`src/rtl/issue_register_read_if.sv`:
```
// Shared types and the RS -> register-read -> FU bundle; the slave modport is the register-read stage.
package issue_register_read_pkg;
   localparam int PHY_REGS   = 64;
   localparam int PHY_W      = $clog2(PHY_REGS);
   localparam int ROB_WIDTH  = 4;
   localparam int DATA_WIDTH = 32;

   typedef struct packed {
      logic [31:0]           addr;
      logic [ROB_WIDTH-1:0]  rob_id;
      logic [6:0]            funct7;
      logic [2:0]            funct3;
      logic [PHY_W-1:0]      rs1_phy;
      logic [PHY_W-1:0]      rs2_phy;
      logic [PHY_W-1:0]      rd_phy;
      logic [31:0]           immediate;
      logic [6:0]            opcode;
      logic                  predict_taken;
      logic [31:0]           predict_target;
      logic [ROB_WIDTH-1:0]  age;
      logic                  valid;
   } RS_ENTRY_t;
endpackage

interface issue_register_read_if;
   localparam int PHY_W      = issue_register_read_pkg::PHY_W;
   localparam int ROB_WIDTH  = issue_register_read_pkg::ROB_WIDTH;
   localparam int DATA_WIDTH = issue_register_read_pkg::DATA_WIDTH;

   logic                                flush;
   issue_register_read_pkg::RS_ENTRY_t  issue_instruction;
   logic                                issue_valid;
   logic                                busy;
   logic [PHY_W-1:0]                    prf_raddr1;
   logic [PHY_W-1:0]                    prf_raddr2;
   logic [DATA_WIDTH-1:0]               prf_rdata1;
   logic [DATA_WIDTH-1:0]               prf_rdata2;
   logic                                wb_valid;
   logic [PHY_W-1:0]                    wb_rd_phy;
   logic [DATA_WIDTH-1:0]               wb_data;
   logic                                ex_valid;
   logic                                ex_ready;
   logic [ROB_WIDTH-1:0]                ex_rob_id;
   logic [PHY_W-1:0]                    ex_rd_phy;
   logic [6:0]                          ex_opcode;
   logic [2:0]                          ex_funct3;
   logic [6:0]                          ex_funct7;
   logic [31:0]                         ex_addr;
   logic [31:0]                         ex_imm;
   logic [DATA_WIDTH-1:0]               ex_op1;
   logic [DATA_WIDTH-1:0]               ex_op2;
   logic                                ex_predict_taken;
   logic [31:0]                         ex_predict_target;

   modport master (
      output flush, issue_instruction, issue_valid, prf_rdata1, prf_rdata2,
             wb_valid, wb_rd_phy, wb_data, ex_ready,
      input  busy, prf_raddr1, prf_raddr2, ex_valid, ex_rob_id, ex_rd_phy,
             ex_opcode, ex_funct3, ex_funct7, ex_addr, ex_imm, ex_op1, ex_op2,
             ex_predict_taken, ex_predict_target
   );

   modport slave (
      input  flush, issue_instruction, issue_valid, prf_rdata1, prf_rdata2,
             wb_valid, wb_rd_phy, wb_data, ex_ready,
      output busy, prf_raddr1, prf_raddr2, ex_valid, ex_rob_id, ex_rd_phy,
             ex_opcode, ex_funct3, ex_funct7, ex_addr, ex_imm, ex_op1, ex_op2,
             ex_predict_taken, ex_predict_target
   );
endinterface

```
`src/rtl/issue_register_read.sv`:
```
// Register-read stage: S1 reads the PRF (with writeback bypass), S2 latches the FU packet; 2-cycle latency.
// Valid/ready towards the FU; busy stalls the RS while a held S2 blocks S1.
module issue_register_read #(
   parameter int PHY_REGS   = issue_register_read_pkg::PHY_REGS,
   parameter int ROB_WIDTH  = issue_register_read_pkg::ROB_WIDTH,
   parameter int DATA_WIDTH = issue_register_read_pkg::DATA_WIDTH
) (
   input logic                     clk,
   input logic                     rst,
   issue_register_read_if.slave    bus
);
   localparam int PHY_W = $clog2(PHY_REGS);

   issue_register_read_pkg::RS_ENTRY_t s1_ent;
   logic                  s1_valid;
   logic                  flag1, flag2;
   logic [DATA_WIDTH-1:0] byp1, byp2;

   logic                  s2_valid;
   logic [ROB_WIDTH-1:0]  s2_rob_id;
   logic [PHY_W-1:0]      s2_rd_phy;
   logic [6:0]            s2_opcode;
   logic [2:0]            s2_funct3;
   logic [6:0]            s2_funct7;
   logic [31:0]           s2_addr;
   logic [31:0]           s2_imm;
   logic [DATA_WIDTH-1:0] s2_op1, s2_op2;
   logic                  s2_predict_taken;
   logic [31:0]           s2_predict_target;

   logic                  s2_free, s1_adv, accept;
   logic [PHY_W-1:0]      raddr1, raddr2;
   logic                  hit1, hit2;
   logic [DATA_WIDTH-1:0] op1_res, op2_res;
   logic                  unused_fields;

   assign s2_free  = !s2_valid || bus.ex_ready;
   assign s1_adv   = s1_valid && s2_free;
   assign bus.busy = s1_valid && !s2_free && !bus.flush;
   assign accept   = bus.issue_valid && !bus.busy && !bus.flush;

   // A stalled S1 keeps re-reading its own sources so late writebacks are caught.
   assign raddr1 = (s1_valid && !s1_adv) ? s1_ent.rs1_phy : bus.issue_instruction.rs1_phy;
   assign raddr2 = (s1_valid && !s1_adv) ? s1_ent.rs2_phy : bus.issue_instruction.rs2_phy;
   assign bus.prf_raddr1 = raddr1;
   assign bus.prf_raddr2 = raddr2;

   assign hit1 = bus.wb_valid && (bus.wb_rd_phy == raddr1) && (raddr1 != '0);
   assign hit2 = bus.wb_valid && (bus.wb_rd_phy == raddr2) && (raddr2 != '0);

   assign op1_res = (s1_ent.rs1_phy == '0) ? '0 : (flag1 ? byp1 : bus.prf_rdata1);
   assign op2_res = (s1_ent.rs2_phy == '0) ? '0 : (flag2 ? byp2 : bus.prf_rdata2);

   assign unused_fields = ^{s1_ent.age, s1_ent.valid};

   always_ff @(posedge clk or negedge rst) begin
      if (!rst) begin
         s1_valid <= 1'b0;
         s1_ent   <= '0;
         flag1    <= 1'b0;
         flag2    <= 1'b0;
         byp1     <= '0;
         byp2     <= '0;
      end else begin
         flag1 <= hit1;
         flag2 <= hit2;
         if (hit1) byp1 <= bus.wb_data;
         if (hit2) byp2 <= bus.wb_data;
         if (bus.flush) begin
            s1_valid <= 1'b0;
         end else if (accept) begin
            s1_valid <= 1'b1;
            s1_ent   <= bus.issue_instruction;
         end else if (s1_adv) begin
            s1_valid <= 1'b0;
         end
      end
   end

   always_ff @(posedge clk or negedge rst) begin
      if (!rst) begin
         s2_valid          <= 1'b0;
         s2_rob_id         <= '0;
         s2_rd_phy         <= '0;
         s2_opcode         <= '0;
         s2_funct3         <= '0;
         s2_funct7         <= '0;
         s2_addr           <= '0;
         s2_imm            <= '0;
         s2_op1            <= '0;
         s2_op2            <= '0;
         s2_predict_taken  <= 1'b0;
         s2_predict_target <= '0;
      end else if (bus.flush) begin
         s2_valid <= 1'b0;
      end else if (s1_adv) begin
         s2_valid          <= 1'b1;
         s2_rob_id         <= s1_ent.rob_id;
         s2_rd_phy         <= s1_ent.rd_phy;
         s2_opcode         <= s1_ent.opcode;
         s2_funct3         <= s1_ent.funct3;
         s2_funct7         <= s1_ent.funct7;
         s2_addr           <= s1_ent.addr;
         s2_imm            <= s1_ent.immediate;
         s2_op1            <= op1_res;
         s2_op2            <= op2_res;
         s2_predict_taken  <= s1_ent.predict_taken;
         s2_predict_target <= s1_ent.predict_target;
      end else if (bus.ex_ready) begin
         s2_valid <= 1'b0;
      end
   end

   assign bus.ex_valid          = s2_valid;
   assign bus.ex_rob_id         = s2_rob_id;
   assign bus.ex_rd_phy         = s2_rd_phy;
   assign bus.ex_opcode         = s2_opcode;
   assign bus.ex_funct3         = s2_funct3;
   assign bus.ex_funct7         = s2_funct7;
   assign bus.ex_addr           = s2_addr;
   assign bus.ex_imm            = s2_imm;
   assign bus.ex_op1            = s2_op1;
   assign bus.ex_op2            = s2_op2;
   assign bus.ex_predict_taken  = s2_predict_taken;
   assign bus.ex_predict_target = s2_predict_target;
endmodule

```
`src/flat_wrapper.sv`:
```
// flat-port wrapper written by rule: the top's interface ports become plain ports
module issue_register_read_flat 
#(
   parameter int PHY_REGS   = issue_register_read_pkg::PHY_REGS,
   parameter int ROB_WIDTH  = issue_register_read_pkg::ROB_WIDTH,
   parameter int DATA_WIDTH = issue_register_read_pkg::DATA_WIDTH
)
  (clk, rst, bus_flush, bus_issue_instruction, bus_issue_valid, bus_prf_rdata1, bus_prf_rdata2, bus_wb_valid, bus_wb_rd_phy, bus_wb_data, bus_ex_ready, bus_busy, bus_prf_raddr1, bus_prf_raddr2, bus_ex_valid, bus_ex_rob_id, bus_ex_rd_phy, bus_ex_opcode, bus_ex_funct3, bus_ex_funct7, bus_ex_addr, bus_ex_imm, bus_ex_op1, bus_ex_op2, bus_ex_predict_taken, bus_ex_predict_target);
  issue_register_read_if bus_i ();
  input logic clk;
  input logic rst;
  input wire logic [$bits(bus_i.flush)-1:0] bus_flush;
  input wire logic [$bits(bus_i.issue_instruction)-1:0] bus_issue_instruction;
  input wire logic [$bits(bus_i.issue_valid)-1:0] bus_issue_valid;
  input wire logic [$bits(bus_i.prf_rdata1)-1:0] bus_prf_rdata1;
  input wire logic [$bits(bus_i.prf_rdata2)-1:0] bus_prf_rdata2;
  input wire logic [$bits(bus_i.wb_valid)-1:0] bus_wb_valid;
  input wire logic [$bits(bus_i.wb_rd_phy)-1:0] bus_wb_rd_phy;
  input wire logic [$bits(bus_i.wb_data)-1:0] bus_wb_data;
  input wire logic [$bits(bus_i.ex_ready)-1:0] bus_ex_ready;
  output wire logic [$bits(bus_i.busy)-1:0] bus_busy;
  output wire logic [$bits(bus_i.prf_raddr1)-1:0] bus_prf_raddr1;
  output wire logic [$bits(bus_i.prf_raddr2)-1:0] bus_prf_raddr2;
  output wire logic [$bits(bus_i.ex_valid)-1:0] bus_ex_valid;
  output wire logic [$bits(bus_i.ex_rob_id)-1:0] bus_ex_rob_id;
  output wire logic [$bits(bus_i.ex_rd_phy)-1:0] bus_ex_rd_phy;
  output wire logic [$bits(bus_i.ex_opcode)-1:0] bus_ex_opcode;
  output wire logic [$bits(bus_i.ex_funct3)-1:0] bus_ex_funct3;
  output wire logic [$bits(bus_i.ex_funct7)-1:0] bus_ex_funct7;
  output wire logic [$bits(bus_i.ex_addr)-1:0] bus_ex_addr;
  output wire logic [$bits(bus_i.ex_imm)-1:0] bus_ex_imm;
  output wire logic [$bits(bus_i.ex_op1)-1:0] bus_ex_op1;
  output wire logic [$bits(bus_i.ex_op2)-1:0] bus_ex_op2;
  output wire logic [$bits(bus_i.ex_predict_taken)-1:0] bus_ex_predict_taken;
  output wire logic [$bits(bus_i.ex_predict_target)-1:0] bus_ex_predict_target;
  assign bus_i.flush = bus_flush;
  assign bus_i.issue_instruction = bus_issue_instruction;
  assign bus_i.issue_valid = bus_issue_valid;
  assign bus_i.prf_rdata1 = bus_prf_rdata1;
  assign bus_i.prf_rdata2 = bus_prf_rdata2;
  assign bus_i.wb_valid = bus_wb_valid;
  assign bus_i.wb_rd_phy = bus_wb_rd_phy;
  assign bus_i.wb_data = bus_wb_data;
  assign bus_i.ex_ready = bus_ex_ready;
  assign bus_busy = bus_i.busy;
  assign bus_prf_raddr1 = bus_i.prf_raddr1;
  assign bus_prf_raddr2 = bus_i.prf_raddr2;
  assign bus_ex_valid = bus_i.ex_valid;
  assign bus_ex_rob_id = bus_i.ex_rob_id;
  assign bus_ex_rd_phy = bus_i.ex_rd_phy;
  assign bus_ex_opcode = bus_i.ex_opcode;
  assign bus_ex_funct3 = bus_i.ex_funct3;
  assign bus_ex_funct7 = bus_i.ex_funct7;
  assign bus_ex_addr = bus_i.ex_addr;
  assign bus_ex_imm = bus_i.ex_imm;
  assign bus_ex_op1 = bus_i.ex_op1;
  assign bus_ex_op2 = bus_i.ex_op2;
  assign bus_ex_predict_taken = bus_i.ex_predict_taken;
  assign bus_ex_predict_target = bus_i.ex_predict_target;
  issue_register_read #(.PHY_REGS(PHY_REGS), .ROB_WIDTH(ROB_WIDTH), .DATA_WIDTH(DATA_WIDTH)) u_core (.clk(clk), .rst(rst), .bus(bus_i));
endmodule
```
`config.mk`:
```
export PLATFORM = asap7
export DESIGN_NAME = issue_register_read_flat
export DESIGN_NICKNAME = d
export VERILOG_FILES = /design/src/rtl/issue_register_read_if.sv /design/src/rtl/issue_register_read.sv /design/src/flat_wrapper.sv
export SDC_FILE = /design/constraint.sdc
export NUM_CORES = 1
export LEC_CHECK = 0
export ABC_AREA = 1
export BUFFER_PORTS_ARGS = -buffer_cell BUFx2_ASAP7_75t_R
export CAP_MARGIN = 30
export CORE_UTILIZATION = 40
export CORNER = TC
export DETAILED_ROUTE_END_ITERATION = 8
export GPL_TIMING_DRIVEN = 0
export PLACE_DENSITY_LB_ADDON = 0.15
export SYNTH_ARGS = -nofsm -noshare
export SYNTH_HDL_FRONTEND = slang
export SYNTH_SLANG_ARGS = --single-unit
```
`constraint.sdc`:
```
# times in ps, capacitances in fF
create_clock -name clk -period 475 [get_ports clk]
set_clock_uncertainty 5 [all_clocks]
set_input_delay 47.5 -clock clk [delete_from_list [all_inputs] [get_ports clk]]
set_output_delay 47.5 -clock clk [all_outputs]
set_load 1 [all_outputs]
```
==> key figures, run 1 <==
Outcome
  – Outcome: completed

Timing
  – Relative slew slack: about a fifth
  – Max Clk Rate: approximately 2400 MHz
  – Worst slew pin tran: 257 ps
  – Final Max Tran Viols: 0
  – Unrepaired setup endpoints after global routing: no
  – Setup TNS: 0 ps
  – Final Hold Viols: 0
  – Final Cycle Share: 89.6%
  – Final hold slack: a little under 2 ps
  – Final critical-path required period: ~430 ps
  – Final setup fails: 0
  – Final Worst Setup Slack: 49.6 ps

Placement
  – Post-Place Worst Slack: around 68 ps
  – Placed Cells: 2,997
  – Detailed placement HPWL: 5670 um
  – Gp weighted congestion: roughly 0.59
  – Dpl cell area: 340 um2
  – Port-buffer cells: about 450

Finish
  – Fin area: slightly below 400 um2
  – Final core utilization: roughly 56%
  – Layout Area Growth over Synthesis: 38.9%
  – Nets: 3,602
  – Inserted Diodes: 0
  – Most frequent cells in the layout: BUFx2, DFFASRHQNx1, TIEHIx1
  – Fill count: about 3,700
  – Area of the multi-input gates: 110 um2
  – Fraction of layout cells with a size suffix above 1: between 30% and 40%
  – Sequential Area: around 150 um2
  – Commonest non-fill, non-tap cell in the layout: BUFx2
  – Post-Layout Cell Count: between 3,000 and 4,000

Hold path
  – Hold WC Path Type: in2reg

Worst setup path
  – CP Capture Type: output pin
  – Reg2reg path depth: 11
  – R2R setup slack: around 58 ps
  – Critical path class: reg2out
  – Startpoint Class: flip-flop
  – Arr. time, crit path: between 300 and 400 ps
  – Crit Reg-Reg Endpoint: u_core.byp1[5]
  – Worst Setup SP: u_core.bus.ex_valid
  – Reg2reg start: u_core.bus.ex_valid
  – Crit-path max FO: 10
  – WP data required: between 400 and 500 ps
  – Crit path to: bus_prf_raddr2[1]

Flow run
  – Max-cap violation count: 0

Pwr
  – Comb pwr share: roughly 30%
  – Switching share of total power: 32.2%
  – Sequential share of power: around 44%
  – Tot Pwr: between 2 and 3 mW
  – Power per Cell Area: between 7000 and 8000 nW/um2
  – Sw power: 0.898 mW
  – P_int: 1.89 mW
  – Max rail drop VDD: a little over 0.004 V
  – Pleak: 262 nW
  – Clock share of power: 25.4%

Floorplanning
  – Die Height: ~29 um
  – Core ar.: between 700 and 800 um2
  – Die area: about 810 um2
  – Initial core utilization: ~40%
  – Die X: 28.5 um
  – I/O Pins: 451
  – Row count: a little under 100

Synthesis
  – Sequential area share after synthesis: ~53%
  – Distinct cells, synth: 26
  – Synth Instances: ~1,900
  – Synth area leaders: DFFASRHQNx1, NOR2x1, NAND2x1
  – Synth Flop Type: DFFASRHQNx1
  – Area leader, netlist: DFFASRHQNx1
  – Avg Synthesized Cell Area: around 0.15 um2
  – Mapped cell area: 282 um2
  – Yosys warns: 1
  – Register bit count reported by yosys: a little under 400
  – Asr flop ratio synth: 100%
  – Share of the synthesized area in the top cell type: 52.7%

Clocking
  – Max clock buf depth: 3
  – H-tree depth: 1
  – Cts bufs inserted: 23
  – # Post-CTS Setup Buffers: 0
  – Clock root buffer: BUFx8
  – CTS tree: built
  – Worst-skew pair later-pin latency: between 90 and 100 ps
  – CTS clk-pin slew, worst paths: between 20 and 25 ps
  – Sink Count: 392
  – CTS Hold Bufs: 571

Global route
  – Wire length of the first global-routing pass: around 12,000 um
  – Overall Global Routing Usage: between 10% and 20%
  – Largest net degree at the start of global routing: between 90 and 100
  – Grt ovf: 0
  – Vias in the first global route: ~21,000

Routing
  – DRT iter0 DRCs: roughly 400
  – Post-DRT Antenna Nets: 0
  – First drt pass iteration count: 6
  – Detailed-route vias per instance: between 6 and 7
  – Post-Route WL: roughly 7700 um
  – Via count: between 20,000 and 25,000
  – Post-route DRC: 0
  – Mean routed wirelength per cell: around 2.1 um
critical path: stages, from the launching register on:
cell and delay [ps]:
DFFASRHQNx1 74, NOR2x2 44, NAND2x2 30, BUFx6f 34, NAND2x1 19, AND2x2 29, INVx1 14, BUFx2 25
cells in the mapped netlist (2+ instances only):
master	count
DFFASRHQNx1	392
NAND2x1	249
OAI21x1	41
NAND3x1	58
INVx1	289
BUFx3	12
NAND2x2	9
OA21x2	124
AND4x1	2
AO21x1	203
NOR2x2	2
BUFx4f	10
AND3x1	3
NOR2x1	286
BUFx6f	5
OAI22x1	64
INVx2	2
NOR3x1	3
AOI21x1	58
BUFx2	93
state kept, by name, indices dropped and copies added, names as in the netlist:
| register | count |
|---|---|
| u_core.bus.ex_addr | 32 |
| u_core.byp2 | 32 |
| u_core.bus.ex_imm | 32 |
| u_core.bus.ex_valid | 1 |
| u_core.flag1 | 1 |
| u_core.bus.ex_funct3 | 3 |
| u_core.s1_ent | 136 |
| u_core.bus.ex_opcode | 7 |
| u_core.bus.ex_predict_taken | 1 |
| u_core.bus.ex_rd_phy | 6 |
| u_core.bus.ex_funct7 | 7 |
| u_core.bus.ex_op1 | 32 |
| u_core.flag2 | 1 |
| u_core.bus.ex_rob_id | 4 |
| u_core.bus.ex_op2 | 32 |
| u_core.byp1 | 32 |
| u_core.s1_valid | 1 |
| u_core.bus.ex_predict_target | 32 |
final cells by class:
type | count | area share [%]
Inverter | 292 | 3.28
Tie cell | 392 | 4.38
Buffer | 121 | 2.55
Sequential cell | 392 | 38.0
Clock inverter | 9 | 0.253
Multi-Input combinational cell | 1105 | 28.2
Clock buffer | 30 | 2.01
Tap cell | 246 | 1.83
Timing Repair Buffer | 1026 | 19.5
how the worst min path moves through the flow:
stage	from	to	slack, ps	cells after the start
detailed placement	u_core.bus.ex_op2[1]	u_core.bus.ex_op2[1]	53	1
CTS	bus_issue_instruction[41]	u_core.s1_ent[41]	0.05	4
finish	bus_prf_rdata1[28]	u_core.bus.ex_op1[28]	2	5
global route	bus_prf_rdata1[28]	u_core.bus.ex_op1[28]	0.3	5
global placement	u_core.bus.ex_op1[7]	u_core.bus.ex_op1[7]	53	1
floorplan	rst	u_core.bus.ex_addr[0]	21	0
power by group through the flow:
stage | clock network, mW | registers, mW | logic, mW
floorplan | 0 | 1.23 | 0.489
global placement | 0 | 1.26 | 0.729
detailed placement | 0 | 1.25 | 0.739
CTS | 0.720 | 1.23 | 0.847
global route | 0.747 | 1.24 | 0.893
finish | 0.709 | 1.23 | 0.846
kinds of logic (layout without fill, tap and decap cells):
group	after synthesis	in the layout	share of synthesized area, %
buffers and inverters	413	1478	8.10
other	1	392	0.0155
DFF	392	392	52.7
and+or+nand+nor	615	615	21.0
AOI/OAI and AO/OA	490	490	18.2
layer usage:
metal | vias up | track usage [%] | share of wire (%) | wire length (um)
M1 | 8446 | - | - | -
M2 | 12300 | 25.2 | 36 | 2750
M3 | 1354 | 22.9 | 49 | 3770
M4 | 276 | 3.84 | 11 | 872
M5 | 2 | 2.75 | 3.9 | 300
M6 | 0 | 0 | 0 | 0
M7 | - | 0 | 0 | 0
(Power assumes the default switching activity.)
==> inputs of run 2 (changes only) <==
==> constraint.sdc (replaced) <==
# times in ps, capacitances in fF
create_clock -name clk -period 385 [get_ports clk]
set_clock_uncertainty 5 [all_clocks]
set_input_delay 57.75 -clock clk [delete_from_list [all_inputs] [get_ports clk]]
set_output_delay 57.75 -clock clk [all_outputs]
set_load 1 [all_outputs]
==> key figures, run 2 (synthesized netlist as in run 1, its figures left out) <==
Routing
  – Post-route DRC: 0 (unchanged)
  – Post-Route WL: 7660 um (was 7690 um)
  – Detailed-route vias per instance: 6.28 (was 6.19)
  – Via count: 21,800 (was 22,400)
  – DRT iter0 DRCs: 353 (was 393)
  – First drt pass iteration count: 4 (was 6)
  – Post-DRT Antenna Nets: 0 (unchanged)
  – Mean routed wirelength per cell: 2.20 um (was 2.13 um)

Timing
  – Final Cycle Share: 98.8%
  – Final setup fails: 0 (unchanged)
  – Final critical-path required period: ~380 ps
  – Max Clk Rate: around 2600 MHz
  – Worst slew pin tran: 276 ps (was 257 ps)
  – Setup TNS: 0 ps (unchanged)
  – Final Max Tran Viols: 0 (unchanged)
  – Final hold slack: 5.27 ps (was 1.94 ps)
  – Relative slew slack: 13.7% (was 19.6%)
  – Final Hold Viols: 0 (unchanged)
  – Unrepaired setup endpoints after global routing: yes (was no)

Clocking
  – Sink Count: 392 (unchanged)
  – CTS clk-pin slew, worst paths: 18 ps (was 22 ps)
  – H-tree depth: 1 (unchanged)
  – Cts bufs inserted: 23 (unchanged)
  – CTS tree: built (unchanged)
  – Clock root buffer: BUFx8 (unchanged)
  – Max clock buf depth: 3 (unchanged)
  – Worst-skew pair later-pin latency: 96 ps (about the same)

Floorplanning
  – I/O Pins: 451 (unchanged)
  – Die Height: 28.5 um (unchanged)
  – Core ar.: 702 um2 (unchanged)
  – Die area: 815 um2 (unchanged)
  – Row count: 98 (unchanged)
  – Die X: 28.5 um (unchanged)
  – Initial core utilization: 40.2% (unchanged)

Finish
  – Nets: 3,463 (was 3,602)
  – Max FFs per register: 136 (unchanged)
  – Post-Layout Cell Count: 3,474 (was 3,613)
  – Biggest register: u_core.s1_ent (unchanged)
  – Fin area: 385 um2 (was 392 um2)
  – Fill count: 3,720 (was 3,747)
  – Layout Area Growth over Synthesis: 36.6% (was 38.9%)
  – Most frequent cells in the layout: BUFx2, DFFASRHQNx1, TIEHIx1 (unchanged)
  – Commonest non-fill, non-tap cell in the layout: BUFx2 (unchanged)
  – Fraction of layout cells with a size suffix above 1: 37.5% (was 39.4%)
  – Inserted Diodes: 0 (unchanged)

Pwr
  – Pleak: 262 nW (about the same)
  – Power per Cell Area: 8800 nW/um2 (was 7120 nW/um2)
  – Max rail drop VDD: 0.00507 V (was 0.00416 V)
  – Tot Pwr: 3.39 mW (was 2.79 mW)

Worst setup path
  – Arr. time, crit path: 318 ps (was 373 ps)
  – Critical path, cell by cell: NOR2x2 > NAND2x2 > BUFx6f > BUFx12f > NAND2x2 > NAND2x2 > BUFx6f (was NOR2x2 > NAND2x2 > BUFx6f > NAND2x1 > AND2x2 > INVx1 > BUFx2)
  – WP data required: 322 ps (was 423 ps)
  – Critical path's top delay family: simple AND/OR/NAND/NOR gates (unchanged)
  – Critical path's most frequent cell: NAND2x2
  – Highest-delay cell along the critical path: DFFASRHQNx1 (unchanged)
  – Count of buffer and inverter cells on the critical path: 3 (unchanged)
  – Startpoint Class: flip-flop (unchanged)
  – Crit-path max FO: 6 (was 10)
  – CP max stage delay: 71 ps (was 74 ps)
  – R2R setup slack: 5 ps (was 58 ps)
  – Critical path class: reg2out (unchanged)
  – CP Capture Type: output pin (unchanged)

Hold path
  – Hold WC Path Type: in2reg (unchanged)

Global route
  – Wire length of the first global-routing pass: 11,500 um (was 11,700 um)
  – Largest net degree at the start of global routing: 99 (unchanged)
  – Overall Global Routing Usage: 11.0% (was 11.1%)
  – Grt ovf: 0 (unchanged)
  – Vias in the first global route: 20,600 (was 21,300)

Placement
  – Dpl cell area: 340 um2 (unchanged)
  – Detailed placement HPWL: 5670 um (unchanged)
  – Port-buffer cells: 445 (unchanged)
  – Gp weighted congestion: 0.589 (unchanged)
  – Placed Cells: 2,997 (unchanged)

Outcome
  – Outcome: completed (unchanged)

Flow run
  – Max-cap violation count: 0 (unchanged)
[run 2: cell types whose count changed in the layout (fill, tap and decap cells not counted), sizes merged]
cell	delta
BUF	-140
NAND2	+1
[run 2: worst paths after layout]
check	start	to	depth (start not counted)
max	u_core.bus.ex_valid	bus_prf_raddr2[3]	7
min	bus_wb_data[11]	u_core.byp1[11]	4
max reg2reg	u_core.bus.ex_valid	u_core.byp2[5]	13
min reg2reg	u_core.bus.ex_op1[28]	u_core.bus.ex_op1[28]	1
max in group asynchronous	rst	u_core.s1_ent[111]	5
min in group asynchronous	rst	u_core.s1_ent[65]	4
[run 2: area by class of cell]
class | count | area, um2 | share of cell area, %
Sequential cell | 392 | 149 | 38.6
Multi-Input combinational cell | 1106 | 112 | 29.1
Timing Repair Buffer | 886 | 67.7 | 17.6
Tie cell | 392 | 17.1 | 4.45
Inverter | 292 | 12.9 | 3.36
Buffer | 121 | 10.7 | 2.79
Clock buffer | 30 | 7.89 | 2.05
Tap cell | 246 | 7.17 | 1.86
Clock inverter | 9 | 0.991 | 0.257
[run 2: metal layers]
metal,vias up,GRT usage (%),wire length [um]
M5,0,2.81,306
M7,-,0,0
M6,0,0,0
M3,1349,22.3,3740
M1,8163,-,-
M2,12000,25.1,2750
M4,268,3.88,862
[run 2: what timing repair did]
action | CTS | global route
pin swaps | 9 | 24
setup buffers | 13 | 20
endpoints found under the setup margin | 255 | 86
cloned | 1 | 6
hold buffers | 393 | 6
hold endpoints to repair | 327 | 6
[run 2: through the flow]
stage | setup slack, ps | utilization [%]
after CTS | -2.36 | 54.3
after global routing | -7.91 | 54.9
final | 4.57 | 54.9
after detailed placement | -24.2 | 48.5
after floorplan | 25.2 | -
after global placement | -454 | 48.3
[run 2: report_power, final]
group | total (mW) | internal (mW) | switching [mW]
logic | 0.997 | 0.498 | 0.499
registers | 1.52 | 1.36 | 0.163
clock network | 0.873 | 0.438 | 0.435
total | 3.39 | 2.29 | 1.10
[run 2: worst reg2reg max path, stage delays in order (launching register included)]
cell         delay [ps]
DFFASRHQNx1          71
NOR2x2               30
NAND2x2              24
BUFx6f               25
BUFx12f              21
NAND2x2              13
AOI21x1              14
NOR2x1               19
NAND2x2              21
NOR2x2               22
NAND2x2              30
BUFx3                38
OAI21x1              13
NAND2x1              14
==> inputs of run 3 (changes only) <==
- clock period: 385 -> 330 ps (I/O delays scaled with it)
==> key figures, run 3 (synthesized netlist as in run 1, its figures left out) <==
Outcome
  – Outcome: complete, but fails checks (was completed)
  – Failing checks: negative setup slack

Timing
  – Setup TNS: -2304 ps (was 0 ps)
  – Worst slew pin tran: 219 ps (was 276 ps)
  – Final setup fails: 78 (was 0)
  – Final Cycle Share: 112%
  – Relative slew slack: 31.5% (was 13.7%)
  – Final Hold Viols: 0 (unchanged)
  – Max Clk Rate: roughly 2700 MHz
  – Final Worst Setup Slack: -38.4 ps (was 4.57 ps)
  – Unrepaired setup endpoints after global routing: yes (unchanged)
  – Final critical-path required period: around 370 ps
  – Final Max Tran Viols: 0 (unchanged)

Routing
  – DRT iter0 DRCs: 391 (was 353)
  – Post-route DRC: 0 (unchanged)
  – First drt pass iteration count: 4 (unchanged)
  – Detailed-route vias per instance: 6.16 (was 6.28)
  – Post-DRT Antenna Nets: 0 (unchanged)
  – Mean routed wirelength per cell: 2.15 um (was 2.20 um)
  – Via count: 22,600 (was 21,800)
  – Post-Route WL: 7900 um (was 7660 um)

Clocking
  – Cts bufs inserted: 23 (unchanged)
  – H-tree depth: 1 (unchanged)
  – Clock root buffer: BUFx8 (unchanged)
  – Max clock buf depth: 3 (unchanged)
  – CTS tree: built (unchanged)
  – CTS clk-pin slew, worst paths: 18 ps (about the same)
  – Worst-skew pair later-pin latency: 98 ps (was 96 ps)
  – Sink Count: 392 (unchanged)

Worst setup path
  – Startpoint Class: flip-flop (unchanged)
  – Reg2reg start: u_core.bus.ex_valid (unchanged)
  – Crit Reg-Reg Endpoint: u_core.byp1[10] (was u_core.byp2[5])
  – Crit-path max FO: 8 (was 6)
  – WP data required: 396 ps (was 322 ps)
  – Highest-delay cell along the critical path: DFFASRHQNx1 (unchanged)
  – Critical path, cell by cell: NOR2x2 > BUFx6f > NAND3x1 > NAND2x1 > INVx1 > NOR2x1 > NAND3x1 > BUFx6f > NAND3x2 > BUFx6f > BUFx12f > NOR2x1 > NOR2x1 (was NOR2x2 > NAND2x2 > BUFx6f > BUFx12f > NAND2x2 > NAND2x2 > BUFx6f)
  – Reg2reg path depth: 13 (unchanged)
  – Critical path class: reg2reg (was reg2out)
  – R2R setup slack: -38 ps (was 5 ps)
  – CP max stage delay: 71 ps (about the same)
  – Arr. time, crit path: 434 ps (was 318 ps)
  – CP Capture Type: flip-flop (was output pin)

Hold path
  – Worst Hold Depth: 4 (unchanged)
  – Hold-critical path endpoint: u_core.s1_ent[133] (was u_core.byp1[11])
  – Hold wc startpoint: bus_issue_instruction[133] (was bus_wb_data[11])
  – Hold WC Path Type: in2reg (unchanged)

Pwr
  – Tot Pwr: 4.03 mW (was 3.39 mW)
  – P_int: 2.71 mW (was 2.29 mW)
  – Comb pwr share: 30.2% (was 29.4%)
  – Pleak: 293 nW (was 262 nW)
  – Sw power: 1.32 mW (was 1.10 mW)
  – Sequential share of power: 44.0% (was 44.8%)
  – Clock share of power: 25.7% (was 25.8%)
  – Power per Cell Area: 9900 nW/um2 (was 8800 nW/um2)
  – Switching share of total power: 32.7% (was 32.4%)
  – Max rail drop VDD: 0.00436 V (was 0.00507 V)

Finish
  – Fill count: 3,675 (was 3,720)
  – Max FFs per register: 136 (unchanged)
  – Nets: 3,658 (was 3,463)
  – Most frequent cells in the layout: BUFx2, DFFASRHQNx1, TIEHIx1 (unchanged)
  – Area of the multi-input gates: 115 um2 (was 112 um2)
  – Biggest register: u_core.s1_ent (unchanged)
  – Layout Area Growth over Synthesis: 44.6% (was 36.6%)
  – Fraction of layout cells with a size suffix above 1: 42.2% (was 37.5%)
  – Commonest non-fill, non-tap cell in the layout: BUFx2 (unchanged)
  – Final core utilization: 58.1% (was 54.9%)
  – Fin area: 407 um2 (was 385 um2)
  – Inserted Diodes: 0 (unchanged)
  – Sequential Area: 149 um2 (unchanged)

Floorplanning
  – I/O Pins: 451 (unchanged)
  – Core ar.: 702 um2 (unchanged)
  – Die area: 815 um2 (unchanged)
  – Die Height: 28.5 um (unchanged)
  – Die X: 28.5 um (unchanged)
  – Row count: 98 (unchanged)
  – Initial core utilization: 40.2% (unchanged)

Global route
  – GRT M3 Usage: 23.6% (was 22.3%)
  – Largest net degree at the start of global routing: 89 (was 99)
  – M2 usage: 25.3% (was 25.1%)
  – Global-route layer with the greatest usage: M2 (unchanged)
  – Grt ovf: 0 (unchanged)
  – Overall Global Routing Usage: 11.5% (was 11.0%)
  – M4 usage: 4.01% (was 3.88%)
  – Vias in the first global route: 21,900 (was 20,600)
  – Wire length of the first global-routing pass: 12,000 um (was 11,500 um)

Placement
  – Gp weighted congestion: 0.561 (was 0.589)
  – Dpl cell area: 342 um2 (was 340 um2)
  – Post-Place Worst Slack: -62.9 ps (was -24.2 ps)
  – Port-buffer cells: 445 (unchanged)
  – Detailed placement HPWL: 5730 um (was 5670 um)

Flow run
  – Max-cap violation count: 0 (unchanged)
-- run 3: through the flow --
step,cells,hold WS [ps]
2_1_floorplan,2302,23.3
3_3_place_gp,2993,52.5
3_5_place_dp,2997,52.8
4_1_cts,3644,0.0869
5_1_grt,3670,0.187
6_report,3670,3.72
-- run 3: critical path, delay by kind of cell (launching register included) --
kind | cells | cell delay [ps]
AND/OR/NAND/NOR | 8 | 140
buffers and inverters | 5 | 117
flip-flops | 1 | 71
-- run 3: layout make-up --
type	count	area share (%)
Buffer	120	3.27
Clock buffer	29	1.92
Clock inverter	11	0.318
Inverter	292	3.20
Multi-Input combinational cell	1106	28.2
Sequential cell	392	36.5
Tap cell	246	1.76
Tie cell	392	4.21
Timing Repair Buffer	1082	20.6
-- run 3: worst max-delay path by stage --
stage / from / endpoint / slack [ps] / depth (start not counted)
2_1_floorplan: u_core.bus.ex_valid / u_core.byp1[10] / -22 / 12
3_3_place_gp: rst / u_core.s1_ent[112] / -477 / 1
3_5_place_dp: u_core.s1_valid / u_core.bus.ex_predict_target[29] / -63 / 9
6_report: u_core.bus.ex_valid / u_core.byp1[10] / -38 / 13
5_1_grt: u_core.bus.ex_valid / u_core.byp2[21] / -50 / 12
4_1_cts: u_core.bus.ex_valid / u_core.byp2[6] / -37 / 12
-- run 3: repair_timing --
action,in CTS,in global routing
setup buffers,26,19
pin swaps,34,40
setup endpoints to repair,404,375
endpoints found under the hold margin,327,5
hold buffers,572,5
gates cloned,9,4
-- run 3: metal layers --
metal  share of wire [%]  vias up  wire (um)
M3                    50     1335       3910
M1                     -     8544          -
M5                   4.5        4        356
M2                    35    12400       2780
M4                    11      300        846
M7                     0        -          0
M6                 0.025        0          2
-- run 3: power by group through the flow --
stage / Sequential [mW] / Combinational [mW] / Clock [mW]
detailed placement: 1.80 / 1.06 / 0
finish: 1.78 / 1.22 / 1.04
global placement: 1.82 / 1.05 / 0
floorplan: 1.77 / 0.701 / 0
global route: 1.79 / 1.29 / 1.09
CTS: 1.78 / 1.21 / 1.05
